File: src/rtl/multicycle_control.sv
// Multicycle MIPS-style control unit: state-decoded datapath controls,
// memory wait timeout, retired-instruction counter and sticky error flags.
module multicycle_control #(
    parameter int unsigned CNT_W      = 32,
    parameter int unsigned WAIT_LIMIT = 15
) (
    input  logic             clock,
    input  logic             reset,
    input  logic             enable,
    input  logic [5:0]       opcode,
    input  logic             mem_ready,
    output logic             PCWrite,
    output logic             PCWriteCond,
    output logic             IorD,
    output logic             MemRead,
    output logic             MemWrite,
    output logic             IRWrite,
    output logic             MemToReg,
    output logic             RegDst,
    output logic             RegWrite,
    output logic             ALUSrcA,
    output logic [1:0]       ALUSrcB,
    output logic [1:0]       ALUOp,
    output logic [1:0]       PCSource,
    output logic [3:0]       state,
    output logic [CNT_W-1:0] retired,
    output logic             illegal,
    output logic             bus_error
);

    localparam int unsigned WAIT_W = (WAIT_LIMIT < 2) ? 1 : $clog2(WAIT_LIMIT + 1);

    localparam logic [5:0] OP_R    = 6'b000000;
    localparam logic [5:0] OP_LW   = 6'b100011;
    localparam logic [5:0] OP_SW   = 6'b101011;
    localparam logic [5:0] OP_BEQ  = 6'b000100;
    localparam logic [5:0] OP_ADDI = 6'b001000;
    localparam logic [5:0] OP_J    = 6'b000010;

    typedef enum logic [3:0] {
        S_FETCH  = 4'd0,
        S_DECODE = 4'd1,
        S_MEMADR = 4'd2,
        S_MEMRD  = 4'd3,
        S_MEMWB  = 4'd4,
        S_MEMWR  = 4'd5,
        S_EXEC   = 4'd6,
        S_RWB    = 4'd7,
        S_BRANCH = 4'd8,
        S_ADDIEX = 4'd9,
        S_ADDIWB = 4'd10,
        S_JUMP   = 4'd11,
        S_ERR    = 4'd12
    } state_e;

    state_e             state_q, state_d;
    logic [WAIT_W-1:0]  wait_q, wait_d;
    logic [CNT_W-1:0]   retired_q, retired_d;
    logic               illegal_q, illegal_d;
    logic               bus_error_q, bus_error_d;

    logic               in_wait_state;
    logic [WAIT_W-1:0]  wait_inc;
    logic               wait_hit;

    assign in_wait_state = (state_q == S_FETCH) || (state_q == S_MEMRD) || (state_q == S_MEMWR);
    assign wait_inc      = wait_q + WAIT_W'(1);
    assign wait_hit      = (wait_inc == WAIT_W'(WAIT_LIMIT));

    // State, wait counter, retired counter and sticky flags
    always_ff @(posedge clock or posedge reset) begin
        if (reset) begin
            state_q     <= S_FETCH;
            wait_q      <= '0;
            retired_q   <= '0;
            illegal_q   <= 1'b0;
            bus_error_q <= 1'b0;
        end else begin
            state_q     <= state_d;
            wait_q      <= wait_d;
            retired_q   <= retired_d;
            illegal_q   <= illegal_d;
            bus_error_q <= bus_error_d;
        end
    end

    // Next state and bookkeeping; mem_ready beats a coincident timeout
    always_comb begin
        state_d     = state_q;
        wait_d      = wait_q;
        retired_d   = retired_q;
        illegal_d   = illegal_q;
        bus_error_d = bus_error_q;

        if (enable) begin
            unique case (state_q)
                S_FETCH: begin
                    if (mem_ready)     state_d = S_DECODE;
                    else if (wait_hit) state_d = S_ERR;
                end
                S_DECODE: begin
                    unique case (opcode)
                        OP_LW, OP_SW: state_d = S_MEMADR;
                        OP_R:         state_d = S_EXEC;
                        OP_BEQ:       state_d = S_BRANCH;
                        OP_ADDI:      state_d = S_ADDIEX;
                        OP_J:         state_d = S_JUMP;
                        default:      state_d = S_ERR;
                    endcase
                end
                S_MEMADR: state_d = (opcode == OP_SW) ? S_MEMWR : S_MEMRD;
                S_MEMRD: begin
                    if (mem_ready)     state_d = S_MEMWB;
                    else if (wait_hit) state_d = S_ERR;
                end
                S_MEMWR: begin
                    if (mem_ready)     state_d = S_FETCH;
                    else if (wait_hit) state_d = S_ERR;
                end
                S_EXEC:   state_d = S_RWB;
                S_ADDIEX: state_d = S_ADDIWB;
                S_MEMWB, S_RWB, S_ADDIWB, S_BRANCH, S_JUMP: state_d = S_FETCH;
                S_ERR:    state_d = S_ERR;
                default:  state_d = S_ERR;
            endcase
        end

        if (state_d != state_q) begin
            if ((state_d == S_FETCH) || (state_d == S_MEMRD) || (state_d == S_MEMWR))
                wait_d = '0;
            if (state_d == S_FETCH)
                retired_d = retired_q + CNT_W'(1);
            if (state_d == S_ERR) begin
                if (state_q == S_DECODE) illegal_d   = 1'b1;
                else                     bus_error_d = 1'b1;
            end
        end else if (enable && in_wait_state && !mem_ready) begin
            wait_d = wait_inc;
        end
    end

    // Datapath control decode; write strobes masked while frozen or in reset
    always_comb begin
        PCWrite     = 1'b0;
        PCWriteCond = 1'b0;
        IorD        = 1'b0;
        MemRead     = 1'b0;
        MemWrite    = 1'b0;
        IRWrite     = 1'b0;
        MemToReg    = 1'b0;
        RegDst      = 1'b0;
        RegWrite    = 1'b0;
        ALUSrcA     = 1'b0;
        ALUSrcB     = 2'b00;
        ALUOp       = 2'b00;
        PCSource    = 2'b00;

        unique case (state_q)
            S_FETCH: begin
                MemRead = 1'b1;
                ALUSrcB = 2'b01;
                IRWrite = mem_ready;
                PCWrite = mem_ready;
            end
            S_DECODE: ALUSrcB = 2'b11;
            S_MEMADR, S_ADDIEX: begin
                ALUSrcA = 1'b1;
                ALUSrcB = 2'b10;
            end
            S_MEMRD: begin
                MemRead = 1'b1;
                IorD    = 1'b1;
            end
            S_MEMWB: begin
                RegWrite = 1'b1;
                MemToReg = 1'b1;
            end
            S_MEMWR: begin
                IorD     = 1'b1;
                MemWrite = mem_ready;
            end
            S_EXEC: begin
                ALUSrcA = 1'b1;
                ALUOp   = 2'b10;
            end
            S_RWB: begin
                RegWrite = 1'b1;
                RegDst   = 1'b1;
            end
            S_ADDIWB: RegWrite = 1'b1;
            S_BRANCH: begin
                ALUSrcA     = 1'b1;
                ALUOp       = 2'b01;
                PCWriteCond = 1'b1;
                PCSource    = 2'b01;
            end
            S_JUMP: begin
                PCWrite  = 1'b1;
                PCSource = 2'b10;
            end
            default: ;
        endcase

        if (!enable || reset) begin
            PCWrite     = 1'b0;
            PCWriteCond = 1'b0;
            IRWrite     = 1'b0;
            MemWrite    = 1'b0;
            RegWrite    = 1'b0;
        end
    end

    assign state     = state_q;
    assign retired   = retired_q;
    assign illegal   = illegal_q;
    assign bus_error = bus_error_q;

endmodule
File: config.mk
export PLATFORM = asap7
export DESIGN_NAME = multicycle_control
export DESIGN_NICKNAME = d
export VERILOG_FILES = /design/src/rtl/multicycle_control.sv
export SDC_FILE = /design/constraint.sdc
export NUM_CORES = 1
export LEC_CHECK = 0
export ABC_AREA = 1
export BUFFER_PORTS_ARGS = -buffer_cell BUFx2_ASAP7_75t_R
export CORE_ASPECT_RATIO = 1.25
export CORE_MARGIN = 1
export CORE_UTILIZATION = 50
export CORNER = TC
export CTS_CLUSTER_DIAMETER = 5
export CTS_CLUSTER_SIZE = 10
export DETAILED_ROUTE_END_ITERATION = 8
export GPL_ROUTABILITY_DRIVEN = 0
export MAX_ROUTING_LAYER = M5
export PLACE_DENSITY = 0.72
export RECOVER_POWER = 100
export SYNTH_ARGS = -nofsm -noshare
export SYNTH_HDL_FRONTEND = slang
export SYNTH_SLANG_ARGS = --single-unit
File: constraint.sdc
# times in ps, capacitances in fF
create_clock -name clock -period 360 [get_ports clock]
set_input_delay 18 -clock clock [delete_from_list [all_inputs] [get_ports clock]]
set_output_delay 18 -clock clock [all_outputs]
set_load 1 [all_outputs]
==> flow_summary.yaml, run 1 <==
clock_network:
  cts_tree: "built"
  clk_pin_slew_ps: 25
  cts_made_buffers: 5
  h-tree-depth: 2
  clk_latency_ps: 58
  cts_sinks: 42
  clockBufferDepth: 2
  cts-root-buf: "BUFx4"
sta:
  finClkSkew_ps: 3.89
  whs_ps: 22.3
  min_period_ps: 386
  max_freq_mhz: 2590
  slew_violations: 0
  relSlewSlack_pct: 38.8
  grt_setup_unrepaired: "yes"
  tightest_slew_ps: 196
  fin_crit_sh_pct: 107
  setup_slack_ps: -25.7
  finalSetupViolations: 33
  hold_viol_final: 0
setup_path:
  worst_setup_path_start_kind: "flop"
  path_cells: "BUFx6f, NAND2x2, BUFx3, NOR2x2, NOR2x1, NAND3x1, OAI21x1, NOR2x1, NOR2x1, NAND3x2, NAND2x2, BUFx6f, BUFx12f, NAND2x2, OAI21x1"
  crit_fanout: 7
  crit_path_top_delay_cell: "DFFASRHQNx1"
  crit_buf_inv: 4
  worstPathRequired_ps: 399
  crit_family: "simple AND/OR/NAND/NOR gates"
  end_kind: "flop"
  crit_arrival_ps: 425
  cp_slowest_stage_delay_ps: 75
  worstSetupPathType: "reg -> reg"
synth:
  ys_warn_count: 1
  yosys.area_share.simple_pct: 37.5
  synth_compound_area_share_pct: 15.5
  synth_top_area_share_pct: 28.0
  yosysSeqAreaShare_pct: 28.0
  async_flop_share_pct: 100
  synthTopCellsByCount: "NOR2x1 (67), INVx1 (61), NAND2x1 (53)"
  synth_cells: 441
  synth_seq_cells: 42
  synth_xor_area_share_pct: 8.75
  synth.most_common_cell: "NOR2x1"
  synthTopCellsByArea: "DFFASRHQNx1 (28%), NOR2x1 (10%), OAI21x1 (10%), XOR2x2 (8.2%), NAND2x1 (8.2%)"
  ys_types: 34
  synth_area_per_cell_um2: 0.129
  post-synth-top-area-cell: "DFFASRHQNx1"
  ys.flop_type: "DFFASRHQNx1"
  yosys.area_share.adder_pct: 0
  synth_comb_area_leader: "simple AND/OR/NAND/NOR gates"
  netlist_area_um2: 56.8
grt:
  first_global_vias: 4161
  grt_pass1_wl_mm: 1.88
  grt.overflow.total: 0
  grt_max_degree: 43
  track_usage_pct: 11.4
drt:
  route.vias.total: 4066
  top_layer: "M5"
  wl_mm: 1.10
  ant_nets: 0
  avgRoutedWirePerCell_um: 1.53
  viasPerCell: 5.69
  wl_m3_um: 611
  m2_length_um: 393
  drt_iter0_drc: 77
  m4WireLength_um: 64
  drc_errors: 0
  dr.pass1.iters: 2
floorplanning:
  chipWidth_um: 11.5
  design.die.area_um2: 161
  die_h_um: 13.9
  start_util_pct: 51.5
  coreArea_um2: 110
  num_rows: 43
  io_pins: 64
placement:
  dpl_cell_area_um2: 70.0
  dpl.hpwl_um: 858
  portBuffers: 63
power_and_ir_drop:
  vdd_ir_drop_max_mv: 5.68
  power_density_nw_per_um2: 13300
  p_leak_uw: 0.0683
  power_uw: 992
min_path:
  hold_class: "in -> async"
finish:
  num-fill-cells: 609
  final_cell_area_um2: 74.8
  insertedDiodeCount: 0
  fin_nets: 638
  regArea_um2: 15.9
  drive_above_1_share_pct: 40.4
  multi_input_area_um2: 35.5
  areaGrowthSynthToFinish_pct: 31.6
run_status:
  status: "complete, but fails checks"
  violations: "setup timing"
run:
  max_cap_viol_count: 0
[per-stage QoR]
step,util (%),TNS [ps],std cells,setup WS (ps)
after global routing,67.7,-1168,715,-40.6
after detailed placement,63.4,-587,685,-24.5
after CTS,67.3,-359,713,-17.7
final,67.7,-588,715,-25.7
after floorplan,-,-928,482,-36.7
after global placement,63.4,-586,685,-24.1
[kinds of logic after synthesis]
family | after synthesis
and+or+nand+nor | 204
DFF | 42
other | 1
buffers and inverters | 87
AOI/OAI and AO/OA | 76
xor gates and xnor gates | 31
[registers in the layout, summed over array words and instances, names as in the netlist]
register and cells:
wait_q 4, bus_error 1, illegal 1, state 4
retired 32
[worst register-to-register path, delay by kind of cell, from the launching register on]
kind | cells | stage delay, ps
compound gates | 2 | 30
buf+inv | 4 | 106
flops | 1 | 75
simple gates | 9 | 156
[area by class of cell]
class | instances | area share, %
Timing Repair Buffer | 152 | 19.3
Inverter | 74 | 4.86
Tie cell | 42 | 2.46
Clock buffer | 8 | 1.29
Tap cell | 86 | 3.35
Sequential cell | 42 | 21.3
Multi-Input combinational cell | 311 | 47.5
[power breakdown]
part	internal (uW)	switching, uW	leakage (uW)
clock	48.7	45.6	0.00121
sequential	154	26.3	0.00651
combinational	333	385	0.0606
[path summary, 6_finish.rpt]
path | endpoint | start | cells past startpoint | slack, ps
setup / recovery | retired[18]$_DFFE_PP0P_ | state[3]$_DFF_PP0_ | 15 | -26
hold / removal | state[3]$_DFF_PP0_ | reset | 3 | 22
setup reg to reg | retired[18]$_DFFE_PP0P_ | state[3]$_DFF_PP0_ | 15 | -26
hold reg to reg | illegal$_DFFE_PP0P_ | illegal$_DFFE_PP0P_ | 1 | 55
max in group asynchronous | retired[24]$_DFFE_PP0P_ | reset | 3 | 298
min in group clock | state[3]$_DFF_PP0_ | mem_ready | 5 | 29
[cells in the final DEF (no fill, tap or decap), drive strengths merged, types with 2 or more instances in the layout]
master | synthesis | final
AND2 | 9 | 9
AND5 | 3 | 3
AND3 | 17 | 17
OAI21 | 49 | 49
XNOR2 | 2 | 2
OA21 | 2 | 2
AND4 | 3 | 3
INV | 74 | 74
AO21 | 3 | 3
DFFASRHQN | 42 | 42
NOR3 | 5 | 5
AOI21 | 20 | 20
NOR2 | 71 | 71
XOR2 | 29 | 29
NAND2 | 81 | 81
NAND3 | 13 | 13
BUF | 13 | 160
TIEHI | 1 | 42
[metal layers]
layer / track usage (%) / vias up
M7: - / -
M5: 2.33 / 0
M1: - / 1696
M6: - / 0
M3: 20.1 / 156
M2: 18.3 / 2191
M4: 1.24 / 23
[repair_timing]
action | CTS | global route
hold buffers | 0 | 0
pin swaps | 23 | 5
gates resized for setup | 26 | 5
endpoints found under the setup margin | 36 | 38
setup buffers | 18 | 2
gates cloned | 3 | 0
Note: power is estimated with default switching activity, not from simulation.
==> run 2, diff against run 1 <==
- CORE_ASPECT_RATIO: 1.25 -> 1.4
- GPL_TIMING_DRIVEN: not set -> 0
==> run 2 against run 1 <==
  * The run still ends with setup timing unresolved
  * Maximum frequency grew 0.80%
  * Core utilization shrank 3.0 points
  * Clock-buffer cell count shrank 1
  * Sequential power is essentially flat
  * Cell area shrank 3.5%
  * Critical path depth grew 2
  * Total power shrank 3.4%
  * Wire length shrank 0.82%
  * Sequential cell count is the same
  * Final cell count shrank 4.1%
==> flow_summary.yaml, run 2 (same netlist as run 1, synthesis figures left out) <==
run_status:
  status: "complete, but fails checks"
  violations: "setup timing"
power_and_ir_drop:
  p_clk_share_pct: 10.1
  combPwrFrac_pct: 70.9
  power_density_nw_per_um2: 13300
  seqPwrFrac_pct: 18.9
  p_leak_uw: 0.0633
  p_sw_share_pct: 47.4
  p_switching_uw: 454
  p_int_uw: 505
  vdd_ir_drop_max_mv: 3.93
sta:
  grt_setup_unrepaired: "yes"
  tightest_slew_ps: 209
  fin_crit_sh_pct: 106
  setup_slack_ps: -22.7
  slew_violations: 0
  finClkSkew_ps: 3.55
  relSlewSlack_pct: 34.6
  hold_viol_final: 0
  finalSetupViolations: 38
  setup_tns_ps: -650
  whs_ps: 9.98
  max_freq_mhz: 2610
  min_period_ps: 383
grt:
  track_usage_pct: 11.2
  grt_pass1_wl_mm: 1.81
  grt_max_degree: 24
  grt.overflow.total: 0
  first_global_vias: 4047
setup_path:
  crit_arrival_ps: 422
  worst_setup_path_start_kind: "flop"
  worstSetupPathType: "reg -> reg"
  worstPathRequired_ps: 400
  cp_slowest_stage_delay_ps: 63
  path_cells: "BUFx12, INVx6, NAND2x2, INVx2, NAND2x1, NAND2x2, NAND2x2, AOI21x1, BUFx3, AOI21x1, NAND2x1, INVx2, NAND2x2, BUFx12f, BUFx12f, NAND2x2, OAI21x1"
  end_kind: "flop"
  crit_path_top_delay_cell: "DFFASRHQNx1"
  crit_fanout: 5
  crit_path_frequent_cell: "NAND2x2"
finish:
  instances_no_fill: 686
  areaGrowthSynthToFinish_pct: 26.9
  num-fill-cells: 660
  drive_above_1_share_pct: 37.2
  insertedDiodeCount: 0
  final_cell_area_um2: 72.1
  layout_commonest_cell: "BUFx2"
  final_cell_mix: "BUFx2 (69), INVx1 (63), NOR2x1 (60)"
  largest_register_ffs: 32
  fin_nets: 603
clock_network:
  clockBufferDepth: 2
  cts-root-buf: "BUFx4"
  cts_sinks: 42
  clk_pin_slew_ps: 24
  cts_made_buffers: 5
  clk_latency_ps: 57
  cts_tree: "built"
  h-tree-depth: 2
floorplanning:
  start_util_pct: 51.0
  num_rows: 46
  design.die.area_um2: 161
  io_pins: 64
  die_h_um: 14.6
  chipWidth_um: 11.0
  coreArea_um2: 111
drt:
  m4WireLength_um: 52
  route.vias.total: 3972
  drc_errors: 0
  avgRoutedWirePerCell_um: 1.58
  dr.pass1.iters: 3
  wl_m3_um: 638
  ant_nets: 0
  wl_mm: 1.09
  drt_iter0_drc: 58
  m2_length_um: 362
  viasPerCell: 5.79
placement:
  place_inst: 637
  dpl.hpwl_um: 851
  dpl_cell_area_um2: 66.1
  portBuffers: 62
min_path:
  hold_class: "in -> reg"
run:
  max_cap_viol_count: 0
[run 2: final timing paths]
check                                       from  slack, ps  depth (start not counted)                       to
max                           state[2]$_DFF_PP0_        -23                         17  retired[24]$_DFFE_PP0P_
min                                       enable         10                          3       state[2]$_DFF_PP0_
max reg2reg                   state[2]$_DFF_PP0_        -23                         17  retired[24]$_DFFE_PP0P_
min reg2reg                bus_error$_DFFE_PP0P_         54                          1    bus_error$_DFFE_PP0P_
max in group asynchronous                  reset        209                          4  retired[24]$_DFFE_PP0P_
min in group asynchronous                  reset         27                          3    wait_q[0]$_DFFE_PP0P_
[run 2: area by class of cell]
class                      count  area [um^2]  share of cell area (%)
multi-input combinational    311         35.7                    49.6
sequential                    42         15.9                    22.1
timing repair buffer         104         8.94                    12.4
inverter                      74         3.62                    5.01
tap                           92         2.68                    3.72
buffer                        13         2.39                    3.32
tie                           42         1.84                    2.55
clock buffer                   7        0.919                    1.27
clock inverter                 1       0.0729                   0.101
[run 2: repair_timing]
action | in CTS | in global routing
hold buffers | 1 | 0
cloned | 3 | 0
endpoints found under the setup margin | 38 | 38
endpoints found under the hold margin | 22 | 0
pin swaps | 18 | 16
setup buffers | 29 | 8
resized for setup | 21 | 10
[run 2: power by group through the flow]
stage	combinational (uW)	clock (uW)	sequential, uW
2_1_floorplan	470	0	186
3_3_place_gp	555	0	189
3_5_place_dp	560	0	190
4_1_cts	656	98.8	182
5_1_grt	711	103	184
6_report	680	97.3	181
[run 2: per-stage QoR]
stage | setup slack (ps) | total power, uW | util, %
global placement | -74.3 | 744 | 59.1
CTS | -21.2 | 936 | 64.1
detailed placement | -75.5 | 750 | 59.4
floorplan | -36.7 | 656 | -
finish | -22.7 | 959 | 64.8
global route | -38.7 | 997 | 64.8
[run 2: layer usage]
layer  track usage [%]  up-vias  share of wire (%)
M1                   -     1626                  -
M2                15.6     2204                 33
M3                21.2      116                 59
M4                1.69       26                4.8
M5                2.63        0                3.0
M6                   -        0                  0
M7                   -        -                  0
[run 2: worst max-delay path: cells and delay by family (launching register included)]
| family | cells | cell delay [ps] |
|---|---|---|
| buffers and inverters | 7 | 136 |
| AND/OR/NAND/NOR | 7 | 121 |
| flip-flops | 1 | 63 |
| AO/OA/AOI/OAI | 3 | 37 |
==> run 3, diff against run 2 <==
- CORE_UTILIZATION: 50 -> 53
- PLACE_DENSITY: 0.72 -> 0.76
==> run 3 against run 2 <==
  * The run still ends with setup timing unresolved
  * Via count grew 0.70%
  * Clock-buffer cell count rose by 1
  * Worst setup slack got worse by 1.6 ps
  * Combinational power shrank 3.8%
  * Register-to-register slack worse by 2 ps
  * Wire length shrank 1.9%
  * Worst hold slack better by 2.5 ps
  * Non-clock buffer count shrank 4
  * Largest cell class unchanged
==> flow_summary.yaml, run 3 (same netlist as run 1, synthesis figures left out) <==
run_status:
  status: "complete, but fails checks"
  violations: "setup timing"
drt:
  avgRoutedWirePerCell_um: 1.57
  drt_iter0_drc: 71
  viasPerCell: 5.88
  dr.pass1.iters: 3
  m4WireLength_um: 53
  route.vias.total: 4000
  ant_nets: 0
  wl_mm: 1.07
  m2_length_um: 358
  wl_m3_um: 626
  drc_errors: 0
setup_path:
  crit_path_top_delay_cell: "DFFASRHQNx1"
  r2r-start: "state[3]$_DFF_PP0_"
  worst_setup_path_start_kind: "flop"
  timing.rr.end: "wait_q[2]$_DFFE_PP0P_"
  crit_fanout: 6
  reg2reg_depth: 14
  cp_slowest_stage_delay_ps: 62
  worstPathRequired_ps: 399
  worstSetupPathType: "reg -> reg"
  path_cells: "BUFx12, NAND2x2, BUFx3, NOR3x1, NOR2x1, NAND2x1, OAI21x1, NOR2x1, NOR2x1, NAND3x2, BUFx3, NAND2x2, NAND2x1, OAI21x1"
  crit_path_frequent_cell: "NOR2x1"
  end_kind: "flop"
  worstSetupStartpoint: "state[3]$_DFF_PP0_"
  rrSetupSlack_ps: -24
  crit_arrival_ps: 423
floorplanning:
  coreArea_um2: 106
  io_pins: 64
  design.die.area_um2: 153
  die_h_um: 14.3
  chipWidth_um: 10.8
  num_rows: 45
  start_util_pct: 53.8
min_path:
  hold_path_startpoint: "enable"
  hold_end: "state[2]$_DFF_PP0_"
  min_path_cells: 3
  hold_class: "in -> reg"
finish:
  final_cell_mix: "BUFx2 (72), INVx1 (62), NOR2x1 (61)"
  largest_register_ffs: 32
  instances_no_fill: 680
  drive_above_1_share_pct: 36.4
  layout_commonest_cell: "BUFx2"
  regArea_um2: 15.9
  fin_nets: 599
  insertedDiodeCount: 0
  areaGrowthSynthToFinish_pct: 25.3
  utilization_pct: 67.4
  num-fill-cells: 572
  multi_input_area_um2: 35.5
placement:
  dpl.hpwl_um: 831
  place_inst: 635
  portBuffers: 62
  pre_cts_ws_ps: -76.4
power_and_ir_drop:
  p_leak_uw: 0.0620
  p_clk_share_pct: 10.1
  power_density_nw_per_um2: 13100
  combPwrFrac_pct: 70.3
  p_sw_share_pct: 47.7
  vdd_ir_drop_max_mv: 3.51
  p_switching_uw: 444
  power_uw: 930
  p_int_uw: 486
  seqPwrFrac_pct: 19.6
sta:
  min_period_ps: 384
  hold_viol_final: 0
  grt_setup_unrepaired: "yes"
  slew_violations: 0
  tightest_slew_ps: 163
  finalSetupViolations: 35
  fin_crit_sh_pct: 107
  relSlewSlack_pct: 49.2
  max_freq_mhz: 2600
  setup_tns_ps: -730
  finClkSkew_ps: 3.76
  setup_slack_ps: -24.2
grt:
  first_global_vias: 3954
  track_usage_pct: 11.7
  grt_pass1_wl_mm: 1.83
  grt.overflow.total: 0
  grt_max_degree: 26
clock_network:
  clk_pin_slew_ps: 23
  cts_tree: "built"
  cts_made_buffers: 5
  cts-root-buf: "BUFx4"
  h-tree-depth: 2
  cts_sinks: 42
  clockBufferDepth: 2
  clk_latency_ps: 57
run:
  max_cap_viol_count: 0
## run 3: area by class of cell
cell class	instances	share of cell area (%)
Multi-Input combinational cell	311	49.9
Sequential cell	42	22.4
Timing Repair Buffer	100	11.7
Inverter	74	5.10
Tap cell	90	3.69
Buffer	13	3.36
Tie cell	42	2.58
Clock buffer	8	1.35
## run 3: per-layer routing
metal	part of all wire (%)	global-route usage (%)
M7	0	-
M3	59	21.0
M4	5.0	1.54
M2	34	17.9
M6	0	-
M5	2.5	2.38
## run 3: worst max-delay path, delay by kind of cell (launching register included)
family,cells,cell delay [ps]
AO/OA/AOI/OAI,2,42
flip-flops,1,62
AND/OR/NAND/NOR,9,169
buffers and inverters,3,88
## run 3: timing repair
action	4_1_cts	5_1_grt
setup buffers	25	8
pin swaps	16	7
gates resized for setup	20	1
hold buffers	2	0
endpoints found under the setup margin	38	38
cloned	3	0
endpoints found under the hold margin	17	0
## run 3: power by group through the flow
| stage | clock network, uW | logic [uW] | registers (uW) |
|---|---|---|---|
| 6_report | 93.8 | 654 | 183 |
| 5_1_grt | 99.1 | 684 | 185 |
| 4_1_cts | 95.2 | 643 | 184 |
| 3_5_place_dp | 0 | 561 | 190 |
| 3_3_place_gp | 0 | 555 | 189 |
| 2_1_floorplan | 0 | 470 | 186 |
## run 3: worst max path at each step
stage	depth (start not counted)	to
after floorplan	14	retired[24]$_DFFE_PP0P_
after global placement	14	retired[20]$_DFFE_PP0P_
after detailed placement	14	retired[20]$_DFFE_PP0P_
after CTS	15	retired[23]$_DFFE_PP0P_
after global routing	15	retired[25]$_DFFE_PP0P_
final	14	wait_q[2]$_DFFE_PP0P_
## run 3: metrics by stage
stage | hold slack (ps) | instance area, um^2
after floorplan | 45.8 | 58.6
after detailed placement | 44.8 | 66.1
after global routing | 9.64 | 71.2
final | 12.5 | 71.2
after CTS | 9.36 | 70.8
after global placement | 55.7 | 65.7
